$ cat src/rtl/alu_pkg.sv
// Shared definitions for the shared-ALU arbiter: opcode map, legality check,
// and default widths.
// Build option: ALU_ARB_FIXED_PRIO_EN (see alu_share_arbiter.sv).
package alu_pkg;

    localparam int ALU_DATA_W = 32;
    localparam int ALU_OP_W   = 4;

    localparam logic [ALU_OP_W-1:0] OP_ADD  = 4'b0000;
    localparam logic [ALU_OP_W-1:0] OP_SUB  = 4'b0001;
    localparam logic [ALU_OP_W-1:0] OP_AND  = 4'b0010;
    localparam logic [ALU_OP_W-1:0] OP_OR   = 4'b0011;
    localparam logic [ALU_OP_W-1:0] OP_XOR  = 4'b0100;
    localparam logic [ALU_OP_W-1:0] OP_SLL  = 4'b0101;
    localparam logic [ALU_OP_W-1:0] OP_SLT  = 4'b0111;
    localparam logic [ALU_OP_W-1:0] OP_SRL  = 4'b1000;
    localparam logic [ALU_OP_W-1:0] OP_SRA  = 4'b1001;
    localparam logic [ALU_OP_W-1:0] OP_PASS = 4'b1111;

    // Opcodes outside this set are still accepted but flagged as errors.
    function automatic logic is_legal_op(input logic [ALU_OP_W-1:0] op);
        case (op)
            OP_ADD, OP_SUB, OP_AND, OP_OR, OP_XOR,
            OP_SLL, OP_SLT, OP_SRL, OP_SRA, OP_PASS: is_legal_op = 1'b1;
            default:                                 is_legal_op = 1'b0;
        endcase
    endfunction

endpackage

$ cat src/rtl/alu_resp_slot.sv
// One-deep response register with valid/ready handshake on the consumer side.
// A load in the same cycle as a consume refills the slot (no bubble).
module alu_resp_slot
    import alu_pkg::*;
#(
    parameter int DATA_W = ALU_DATA_W
) (
    input  logic              clk,
    input  logic              rst,
    input  logic              load_i,
    input  logic [DATA_W-1:0] result_i,
    input  logic              zero_i,
    input  logic              err_i,
    input  logic              ready_i,
    output logic              valid_o,
    output logic [DATA_W-1:0] result_o,
    output logic              zero_o,
    output logic              err_o
);

    logic              valid_q, valid_d;
    logic [DATA_W-1:0] result_q, result_d;
    logic              zero_q, zero_d;
    logic              err_q, err_d;

    // Next slot contents: refill wins over drain; otherwise hold.
    always_comb begin
        valid_d  = valid_q;
        result_d = result_q;
        zero_d   = zero_q;
        err_d    = err_q;
        if (load_i) begin
            valid_d  = 1'b1;
            result_d = result_i;
            zero_d   = zero_i;
            err_d    = err_i;
        end else if (valid_q && ready_i) begin
            valid_d  = 1'b0;
        end
    end

    // Slot storage, dropped on reset.
    always_ff @(posedge clk or posedge rst) begin
        if (rst) begin
            valid_q  <= 1'b0;
            result_q <= '0;
            zero_q   <= 1'b0;
            err_q    <= 1'b0;
        end else begin
            valid_q  <= valid_d;
            result_q <= result_d;
            zero_q   <= zero_d;
            err_q    <= err_d;
        end
    end

    assign valid_o  = valid_q;
    assign result_o = result_q;
    assign zero_o   = zero_q;
    assign err_o    = err_q;

endmodule

$ cat src/rtl/alu_share_arbiter.sv
// Shares one external combinational ALU between two requesters with a
// round-robin, work-conserving grant and a one-deep response slot per port.
// Build option: ALU_ARB_FIXED_PRIO_EN -- when defined, port 0 always wins a
// tie and the round-robin pointer is removed (port 1 may starve).
module alu_share_arbiter
    import alu_pkg::*;
#(
    parameter int DATA_W = ALU_DATA_W,
    parameter int OP_W   = ALU_OP_W
) (
    input  logic              clk,
    input  logic              rst,

    input  logic              req0_valid,
    output logic              req0_ready,
    input  logic [DATA_W-1:0] req0_a,
    input  logic [DATA_W-1:0] req0_b,
    input  logic [OP_W-1:0]   req0_op,

    input  logic              req1_valid,
    output logic              req1_ready,
    input  logic [DATA_W-1:0] req1_a,
    input  logic [DATA_W-1:0] req1_b,
    input  logic [OP_W-1:0]   req1_op,

    output logic              resp0_valid,
    input  logic              resp0_ready,
    output logic [DATA_W-1:0] resp0_result,
    output logic              resp0_zero,
    output logic              resp0_err,

    output logic              resp1_valid,
    input  logic              resp1_ready,
    output logic [DATA_W-1:0] resp1_result,
    output logic              resp1_zero,
    output logic              resp1_err,

    output logic [DATA_W-1:0] alu_a,
    output logic [DATA_W-1:0] alu_b,
    output logic [OP_W-1:0]   alu_op,
    input  logic [DATA_W-1:0] alu_result,
    input  logic              alu_zero
);

    logic elig0, elig1;
    logic gnt0, gnt1;

    logic              op_legal;
    logic [DATA_W-1:0] cap_result;
    logic              cap_zero;
    logic              cap_err;

    // A port may issue when its slot is empty or is being drained this cycle.
    assign elig0 = req0_valid && (!resp0_valid || resp0_ready);
    assign elig1 = req1_valid && (!resp1_valid || resp1_ready);

`ifdef ALU_ARB_FIXED_PRIO_EN
    // Fixed priority: port 0 takes every tie.
    always_comb begin
        gnt0 = elig0;
        gnt1 = elig1 && !elig0;
    end
`else
    logic last_grant_q, last_grant_d;

    // Round-robin: on a tie the port that did not win last time is granted.
    always_comb begin
        gnt0 = 1'b0;
        gnt1 = 1'b0;
        if (elig0 && elig1) begin
            if (last_grant_q) gnt0 = 1'b1;
            else              gnt1 = 1'b1;
        end else begin
            gnt0 = elig0;
            gnt1 = elig1;
        end
    end

    // Pointer follows the winner and holds through idle cycles.
    always_comb begin
        last_grant_d = last_grant_q;
        if (gnt0)      last_grant_d = 1'b0;
        else if (gnt1) last_grant_d = 1'b1;
    end

    // Pointer resets to 1 so port 0 wins the first tie.
    always_ff @(posedge clk or posedge rst) begin
        if (rst) last_grant_q <= 1'b1;
        else     last_grant_q <= last_grant_d;
    end
`endif

    assign req0_ready = gnt0;
    assign req1_ready = gnt1;

    // Operand mux: port 1 only when it holds the grant; idle shows port 0.
    always_comb begin
        alu_a  = req0_a;
        alu_b  = req0_b;
        alu_op = req0_op;
        if (gnt1) begin
            alu_a  = req1_a;
            alu_b  = req1_b;
            alu_op = req1_op;
        end
    end

    // Illegal opcodes are captured as result 0 / zero 1 / err 1.
    always_comb begin
        op_legal   = is_legal_op(alu_op);
        cap_result = op_legal ? alu_result : '0;
        cap_zero   = op_legal ? alu_zero : 1'b1;
        cap_err    = !op_legal;
    end

    alu_resp_slot #(.DATA_W(DATA_W)) u_slot0 (
        .clk      (clk),
        .rst      (rst),
        .load_i   (gnt0),
        .result_i (cap_result),
        .zero_i   (cap_zero),
        .err_i    (cap_err),
        .ready_i  (resp0_ready),
        .valid_o  (resp0_valid),
        .result_o (resp0_result),
        .zero_o   (resp0_zero),
        .err_o    (resp0_err)
    );

    alu_resp_slot #(.DATA_W(DATA_W)) u_slot1 (
        .clk      (clk),
        .rst      (rst),
        .load_i   (gnt1),
        .result_i (cap_result),
        .zero_i   (cap_zero),
        .err_i    (cap_err),
        .ready_i  (resp1_ready),
        .valid_o  (resp1_valid),
        .result_o (resp1_result),
        .zero_o   (resp1_zero),
        .err_o    (resp1_err)
    );

endmodule
$ cat config.mk
export PLATFORM = asap7
export DESIGN_NAME = alu_share_arbiter
export DESIGN_NICKNAME = d
export VERILOG_FILES = /design/src/rtl/alu_pkg.sv /design/src/rtl/alu_resp_slot.sv /design/src/rtl/alu_share_arbiter.sv
export SDC_FILE = /design/constraint.sdc
export NUM_CORES = 1
export LEC_CHECK = 0
export BUFFER_PORTS_ARGS = -buffer_cell BUFx2_ASAP7_75t_R
export CAP_MARGIN = 0
export CORE_UTILIZATION = 40
export CORNER = BC
export DETAILED_ROUTE_END_ITERATION = 7
export PLACE_DENSITY = 0.75
export SLEW_MARGIN = 10
export SYNTH_ARGS = -nofsm -noshare
export SYNTH_HDL_FRONTEND = slang
export SYNTH_SLANG_ARGS = --single-unit
$ cat constraint.sdc
# times in ps, capacitances in fF
create_clock -name clk -period 280 [get_ports clk]
set_input_delay 14 -clock clk [delete_from_list [all_inputs] [get_ports clk]]
set_output_delay 14 -clock clk [all_outputs]
set_load 1 [all_outputs]
==> results.tsv, run 1 <==
metric	value	unit
number of global-route vias before repair	6294	
global route hottest layer	M3	
fmax	3690	MHz
CP arrival	257	ps
final hold vios	0	
Crit Path Class	reg2out	
P per Cell Area	15000	nW/um^2
routing usage on M3	22.1	%
routed length per instance	2.00	um
Final Skew	3.07	ps
post-route clock period utilization	96.8	%
PortBufs	314	
DP Worst Slack	58.5	ps
routability cong.	0.672	
Post CTS Setup Buffer Count	0	
TritonCTS Buffers	9	
Sw Ratio	34.3	%
outcome	finished, final reports clean	
simple-gate share of the synthesized area	15.2	%
Ports	315	
Static Leakage	47.2	nW
# clock sinks	71	
crit end category	output port	
M2 usage	20.0	%
fill count	770	
M4 usage	9.06	%
Detailed Routing Iterations Pass 1	3	
Clk Latency, worst-skew pair	46	ps
crit-path max FO	102	
DP HPWL	1590	um
CTS max path bufs	2	
Total GRT Usage	11.7	%
most frequent cells in the layout	BUFx2 (392), AO21x1 (102), INVx1 (74)	
most common cell after layout, fill and taps aside	BUFx2	
sequential power share	35.6	%
register area share after synthesis	43.7	%
max_slew headroom	56.4	%
hold crit path type	in2reg	
ant diodes	0	
Slew @ Worst Pin	140	ps
FF+latch count, synth	71	
max-slew violation count	0	
setup TNS	0	ps
Cell variety after synth	21	
Yosys Warn Count	1	
Std-Cell Rows	45	
Avg Cell Area, Syn	0.131	sq um
total gr overflow	0	
post-synthesis compound-gate area fraction	29.7	%
Psw	490	uW
Residual DRC	0	
first-iteration detailed-routing DRC count	115	
fraction of layout instances using a drive strength above 1	57.3	%
Final setup viols	0	
cell count after synthesis	470	
H-tree Lvls	3	
fin crit period	271	ps
core area	150	sq um
die footprint	208	sq um
routed vias/inst	6.11	
Comb pwr share	45.8	%
XOR/XNOR share of the synthesized area	0.521	%
Clock Power Share	18.6	%
Worst EP required	266	ps
Vias	6154	
chip height	14.4	um
Clock transition at path regs	18	ps
Peak VDD IR	4.53	mV
P_int	940	uW
fin worst setup slack	8.98	ps
main combinational cell family by area after synthesis	compound AO/OA/AOI/OAI gates	
largest net degree at the start of global routing	103	
Initial Utilization	41.0	%
RSZ-0062 raised after global routing	no	
width of the die	14.4	um
Layout Cells excl Fill	1007	
Synth-to-Final Area Change	54.4	%
clk root buf	BUFx4	
TritonCTS clock tree	done	
Startpoint Class	register	
Placed Instances	916	
Cell Area, Synth	61.6	sq um
Max-cap violations	0	
first-pass GRT wire length	3100	um
Adder-Cell Fraction of Synth Area	0	%
WL final	2020	um
Antenna Violating Nets Remaining	0	
Nets	1087	
Final Power	1.43	mW
[final timing paths]
path	slack (ps)	start	to	cells after the start
setup / recovery	9	u_slot1.valid_o	alu_a[14]	5
max in group asynchronous	192	rst	u_slot0.result_o[12]	5
setup reg to reg	50	u_slot1.valid_o	u_slot0.result_o[7]	6
min in group asynchronous	12	rst	u_slot1.result_o[4]	4
hold reg to reg	39	u_slot0.result_o[10]	u_slot0.result_o[10]	1
hold / removal	2	req1_op[0]	u_slot1.err_o	5
[worst max-delay path, cell delays in order, from the launching register on]
cell	delay, ps
DFFASRHQNx1	49
OA21x2	24
OAI21x1	14
BUFx8	37
AO21x1	33
BUFx2	15
[flip-flops by register name, indices dropped and copies added (netlist names)]
signal	count
u_slot1.result_o	32
last_grant_q	1
u_slot0.zero_o	1
u_slot1.err_o	1
u_slot0.valid_o	1
u_slot0.result_o	32
u_slot1.valid_o	1
u_slot1.zero_o	1
u_slot0.err_o	1
[area by class of cell]
cell class                 count  area (sq um)  share of cell area, %
timing repair buffer         396          29.3                   30.8
multi-input combinational    286          28.0                   29.4
sequential                    71          26.9                   28.3
inverter                      77          3.43                   3.60
tie                           71          3.11                   3.27
tap                           90          2.62                   2.76
clock buffer                  14          1.55                   1.63
clock inverter                 2         0.160                  0.169
[power groups by stage]
stage	logic, mW	clock network [mW]	registers, mW
5_1_grt	0.685	0.282	0.514
2_1_floorplan	0.395	0	0.511
3_5_place_dp	0.628	0	0.519
6_report	0.655	0.266	0.509
4_1_cts	0.655	0.268	0.510
3_3_place_gp	0.623	0	0.516
[cell families after synthesis]
family,count (synthesis)
AO/OA/AOI/OAI,178
XOR/XNOR,2
buffers and inverters,112
flip-flops,71
other,1
AND/OR/NAND/NOR,106
[synthesized netlist by cell type (all sizes together)]
cell	number	area [sq um]
BUF	35	3.27
AOI22	1	0.146
AND3	1	0.0875
OA22	1	0.146
OA21	36	3.67
XOR2	2	0.321
AO221	1	0.146
AO21	102	8.92
TIEHI	1	0.0437
INV	77	3.40
AOI21	1	0.117
OAI22	32	4.67
AND2	71	6.27
NAND2	34	2.97
DFFASRHQN	71	26.9
OAI21	4	0.467
[repair_timing]
| action | CTS | global route |
|---|---|---|
| endpoints found under the hold margin | 100 | 0 |
| hold buffers | 75 | 0 |
| gates resized for setup | 0 | 3 |
| setup endpoints to repair | 0 | 16 |
[routing by layer]
metal  routed length (um)  vias to the layer above
M6                      0                        2
M7                      4                        -
M5                    209                        2
M3                    905                      596
M1                      -                     2328
M2                    538                     3043
M4                    358                      183
[stage by stage]
step,hold slack [ps],util [%],area [sq um]
floorplan,9.66,-,64.6
global placement,23.1,58.4,87.8
detailed placement,23.7,58.4,87.8
CTS,1.32,63.2,95.0
global route,0.786,63.3,95.1
finish,2.12,63.3,95.1
Note: power is estimated with default switching activity, not from simulation.
==> inputs of run 2 (changes only) <==
--- a/config.mk
+++ b/config.mk
@@ -11,6 +11,7 @@
 export CORNER = BC
 export DETAILED_ROUTE_END_ITERATION = 7
 export PLACE_DENSITY = 0.75
+export REMOVE_ABC_BUFFERS = 1
 export SLEW_MARGIN = 10
 export SYNTH_ARGS = -nofsm -noshare
 export SYNTH_HDL_FRONTEND = slang
==> results.tsv, run 2 (synthesis gave the netlist of run 1 again) <==
metric	value	unit	change
die footprint	208	sq um	unchanged
fin worst setup slack	2.26	ps	-6.71 ps
first-iteration detailed-routing DRC count	124		+7.8%
Sw Ratio	33.7	%	-0.52 points
routability cong.	0.665		-1.1%
Static Leakage	47.4	nW	+0.62%
P per Cell Area	15200	nW/um^2	+1.1%
Startpoint Class	register		
first-pass GRT wire length	3060	um	-1.2%
Std-Cell Rows	45		unchanged
DRT M2 WL	564	um	+4.8%
ant diodes	0		unchanged
Crit Path Class	reg2out		
fraction of layout instances using a drive strength above 1	57.3	%	about the same
Initial Utilization	41.0	%	unchanged
fmax	3600	MHz	-2.4%
final hold vios	0		unchanged
setup TNS	0	ps	unchanged
Placed Instances	917		+0.11%
Placed Instance Area	88.0	sq um	+0.23%
Total GRT Usage	11.7	%	-0.084 points
post-route clock period utilization	99.2	%	+2.4 points
Slew @ Worst Pin	151	ps	+10.9 ps
Detailed Routing Iterations Pass 1	4		+1
Antenna Violating Nets Remaining	0		unchanged
Clock Power Share	19.5	%	+0.9 points
core area	150	sq um	unchanged
Util after Layout	63.5	%	+0.21 points
WL final	2050	um	+1.7%
crit end category	output port		
outcome	finished, final reports clean		
crit-path max FO	44		-57%
Clock transition at path regs	17	ps	about the same
DP HPWL	1620	um	+2.1%
max_slew headroom	53.0	%	-3.4 points
CP arrival	264	ps	+7 ps
Final Power	1.45	mW	+1.4%
total gr overflow	0		unchanged
routed length per instance	2.03	um	+1.6%
RSZ-0062 raised after global routing	no		
Max-cap violations	0		unchanged
number of global-route vias before repair	6331		+0.59%
Final Skew	3.26	ps	+0.190 ps
Peak VDD IR	4.01	mV	-12%
TritonCTS clock tree	done		
PortBufs	314		unchanged
post-route cell area	95.4	sq um	+0.34%
Synth-to-Final Area Change	54.9	%	
Clk Latency, worst-skew pair	46	ps	about the same
sequential power share	35.0	%	-0.6 points
CTS max path bufs	2		unchanged
largest net degree at the start of global routing	103		unchanged
clk root buf	BUFx4		
Min Hold Slack	2.70	ps	+0.575 ps
Vias	6218		+1.0%
Psw	490	uW	-0.11%
P_int	961	uW	+2.3%
fin crit period	278	ps	+6.71 ps
Residual DRC	0		unchanged
# clock sinks	71		unchanged
DP Worst Slack	58.5	ps	+0.00490 ps
most common cell after layout, fill and taps aside	BUFx2		
most frequent cells in the layout	BUFx2 (389), AO21x1 (102), INVx1 (74)		
Layout Cells excl Fill	1008		+0.099%
hold crit path type	in2reg		
chip height	14.4	um	unchanged
width of the die	14.4	um	unchanged
H-tree Lvls	3		unchanged
max-slew violation count	0		unchanged
Nets	1089		+0.18%
TritonCTS Buffers	9		unchanged
Worst EP required	266	ps	about the same
routed vias/inst	6.17		+0.94%
Ports	315		unchanged
DR WL M3	886	um	-2.1%
M4 WL	360	um	+0.56%
Final setup viols	0		unchanged
Comb pwr share	45.4	%	-0.4 points
==> run 2: repair_timing <==
action                                 in CTS  in global routing
gates resized for setup                     0                  1
endpoints found under the hold margin      96                  0
setup buffers                               0                  1
hold buffers                               75                  0
setup endpoints to repair                   0                 22
==> run 2: layer usage <==
metal  vias up  share of wire (%)  track usage [%]
M3         608                 43             21.2
M2        3097                 27             19.9
M1        2331                  -                -
M7           -                  0                0
M4         182                 18             8.30
M6           0                  0                0
M5           0                 12             8.94
==> run 2: cell type report <==
class / instances / area [sq um]
Multi-Input combinational cell: 286 / 27.9
Tap cell: 90 / 2.62
Fill cell: 813 / 54.9
Tie cell: 71 / 3.11
Sequential cell: 71 / 26.9
Clock inverter: 2 / 0.146
Clock buffer: 13 / 1.68
Timing Repair Buffer: 398 / 29.6
Inverter: 77 / 3.43
==> run 2: power by group through the flow <==
stage	clock, mW	sequential, mW	combinational (mW)
floorplan	0	0.511	0.388
global placement	0	0.516	0.626
detailed placement	0	0.518	0.632
CTS	0.286	0.509	0.658
global route	0.296	0.514	0.690
finish	0.283	0.508	0.660
==> run 2: critical path, cell delays in order (launching register included) <==
cell and delay (ps):
DFFASRHQNx1 52, OAI21x1 12, OAI21x1 17, INVx3 19, BUFx6f 25, AND2x2 30
AO21x1 17, BUFx2 15
==> run 2: final timing paths <==
kind / to / cells after the start / startpoint / slack [ps]
min reg2reg: u_slot0.result_o[7] / 1 / u_slot0.result_o[7] / 39
min in group asynchronous: u_slot1.result_o[13] / 4 / rst / 5
max reg2reg: u_slot0.zero_o / 6 / u_slot0.valid_o / 62
max in group asynchronous: u_slot0.result_o[1] / 5 / rst / 188
max: alu_b[18] / 7 / u_slot0.valid_o / 2
min: u_slot1.result_o[21] / 4 / alu_result[21] / 3
==> inputs of run 3 (changes only) <==
--- a/config.mk
+++ b/config.mk
@@ -7,10 +7,10 @@
 export LEC_CHECK = 0
 export BUFFER_PORTS_ARGS = -buffer_cell BUFx2_ASAP7_75t_R
 export CAP_MARGIN = 0
-export CORE_UTILIZATION = 40
+export CORE_UTILIZATION = 48
 export CORNER = BC
 export DETAILED_ROUTE_END_ITERATION = 7
-export PLACE_DENSITY = 0.75
+export PLACE_DENSITY = 0.88
 export REMOVE_ABC_BUFFERS = 1
 export SLEW_MARGIN = 10
 export SYNTH_ARGS = -nofsm -noshare
==> results.tsv, run 3 (synthesis gave the netlist of run 1 again) <==
metric	value	unit	change
Sw Ratio	33.4	%	-0.31 points
ant diodes	0		unchanged
Synth-to-Final Area Change	54.5	%	
crit path cell chain	OA21x2 -> OAI21x1 -> BUFx6f -> AO21x1 -> BUFx2		
Comb pwr share	44.9	%	-0.5 points
total gr overflow	0		unchanged
fill count	580		-29%
Detailed Routing Iterations Pass 1	4		unchanged
final hold vios	0		unchanged
Residual DRC	0		unchanged
sequential power share	34.8	%	-0.2 points
post-route clock period utilization	101	%	+1.4 points
PortBufs	314		unchanged
DP HPWL	1590	um	-1.8%
Antenna Violating Nets Remaining	0		unchanged
fin worst setup slack	-1.71	ps	-3.97 ps
WL final	2030	um	-0.98%
Top delay family on crit path	compound AO/OA/AOI/OAI gates		
Crit path buffers/inverters	2		-1
routability cong.	0.688		+3.4%
width of the die	13.3	um	-7.5%
RSZ-0062 raised after global routing	no		
max-slew violation count	0		unchanged
Startpoint Class	register		
DP Worst Slack	66.5	ps	+7.98 ps
number of global-route vias before repair	6247		-1.3%
hold crit path type	in2async		
CTS max path bufs	2		unchanged
largest net degree at the start of global routing	103		unchanged
DR WL M3	894	um	+0.90%
crit-path max FO	102		+130%
die footprint	178	sq um	-14%
Total GRT Usage	13.7	%	+2.0 points
CP arrival	268	ps	+4 ps
Max-cap violations	0		unchanged
DRT M2 WL	552	um	-2.1%
TritonCTS clock tree	done		
Worst EP required	266	ps	about the same
fraction of layout instances using a drive strength above 1	57.3	%	about the same
fmax	3550	MHz	-1.4%
H-tree Lvls	3		unchanged
Clock transition at path regs	16	ps	about the same
Clk Latency, worst-skew pair	46	ps	about the same
fin crit period	282	ps	+3.97 ps
M4 WL	338	um	-6.1%
crit end category	output port		
max_slew headroom	38.7	%	-14 points
Clock Power Share	20.3	%	+0.8 points
failing checks	negative setup slack		
core area	125	sq um	-17%
Ports	315		unchanged
Min Hold Slack	2.90	ps	+0.205 ps
Peak VDD IR	10.5	mV	+160%
Slew @ Worst Pin	196	ps	+45.6 ps
Std-Cell Rows	41		-8.9%
Psw	491	uW	+0.22%
chip height	13.3	um	-7.5%
Nets	1089		unchanged
outcome	finished, violations left		
first-iteration detailed-routing DRC count	72		-42%
Util after Layout	76.1	%	+13 points
Vias	6219		+0.016%
P per Cell Area	15400	nW/um^2	+1.5%
most frequent cells in the layout	BUFx2 (391), AO21x1 (102), INVx1 (74)		
Worst path max stage delay	49	ps	-3 ps
P_int	977	uW	+1.6%
# clock sinks	71		unchanged
clk root buf	BUFx4		
Final setup viols	13		+13
first-pass GRT wire length	3070	um	+0.36%
Initial Utilization	49.3	%	+8.3 points
Final Skew	2.58	ps	-0.674 ps
routed vias/inst	6.21		+0.72%
Crit Path Class	reg2out		
most common cell after layout, fill and taps aside	BUFx2		
TritonCTS Buffers	9		unchanged
Static Leakage	47.4	nW	-0.17%
post-CTS sizing	0		unchanged
routed length per instance	2.03	um	-0.28%
Critical-path top delay cell	DFFASRHQNx1		
[run 3: worst register-to-register path: cells and delay by family (launching register included)]
family / cells / stage delay [ps]
AOI/OAI and AO/OA: 4 / 137
buffers and inverters: 1 / 26
DFF: 1 / 49
[run 3: metal layers]
metal / track usage, % / vias up / part of all wire (%)
M1: - / 2332 / -
M2: 23.8 / 3084 / 27
M3: 25.4 / 611 / 44
M4: 9.64 / 188 / 17
M5: 9.83 / 2 / 12
M6: 0 / 2 / 0
M7: 0 / - / 0.049
[run 3: area by class of cell]
| cell class | instances | area (sq um) | share of cell area, % |
|---|---|---|---|
| Sequential cell | 71 | 26.9 | 28.3 |
| Tie cell | 71 | 3.11 | 3.27 |
| Inverter | 77 | 3.41 | 3.59 |
| Clock buffer | 15 | 1.88 | 1.98 |
| Tap cell | 82 | 2.39 | 2.51 |
| Timing Repair Buffer | 398 | 29.4 | 30.9 |
| Clock inverter | 1 | 0.0875 | 0.0920 |
| Multi-Input combinational cell | 286 | 27.9 | 29.4 |
[run 3: metrics by stage]
stage / setup TNS [ps] / std cells / instance area (sq um) / power [mW]
4_1_cts: 0 / 1001 / 95.1 / 1.46
2_1_floorplan: -29719 / 505 / 61.4 / 0.899
5_1_grt: 0 / 1001 / 95.1 / 1.51
6_report: -7.12 / 1001 / 95.1 / 1.47
3_5_place_dp: 0 / 910 / 87.7 / 1.15
3_3_place_gp: 0 / 910 / 87.7 / 1.14
[run 3: worst paths after layout]
| check | startpoint | to | slack, ps | cells past startpoint |
|---|---|---|---|---|
| worst max-delay path | u_slot1.valid_o | alu_b[30] | -2 | 5 |
| max in group asynchronous | rst | u_slot1.result_o[17] | 206 | 5 |
| worst min register to register | u_slot0.result_o[23] | u_slot0.result_o[23] | 39 | 1 |
| min in group clk | alu_result[1] | u_slot1.result_o[1] | 3 | 4 |
| worst min-delay path | rst | u_slot0.result_o[17] | 3 | 4 |
| worst max register to register | u_slot1.valid_o | u_slot1.result_o[17] | 55 | 5 |
[run 3: timing repair]
action | in CTS | in global routing
setup buffers | 0 | 0
hold buffers | 75 | 0
endpoints found under the hold margin | 88 | 0
[run 3: power by group through the flow]
stage          clock (mW)  sequential (mW)  combinational (mW)
6_report            0.297            0.511               0.660
3_3_place_gp            0            0.516               0.621
5_1_grt             0.312            0.514               0.687
3_5_place_dp            0            0.519               0.627
2_1_floorplan           0            0.511               0.388
4_1_cts             0.299            0.510               0.654
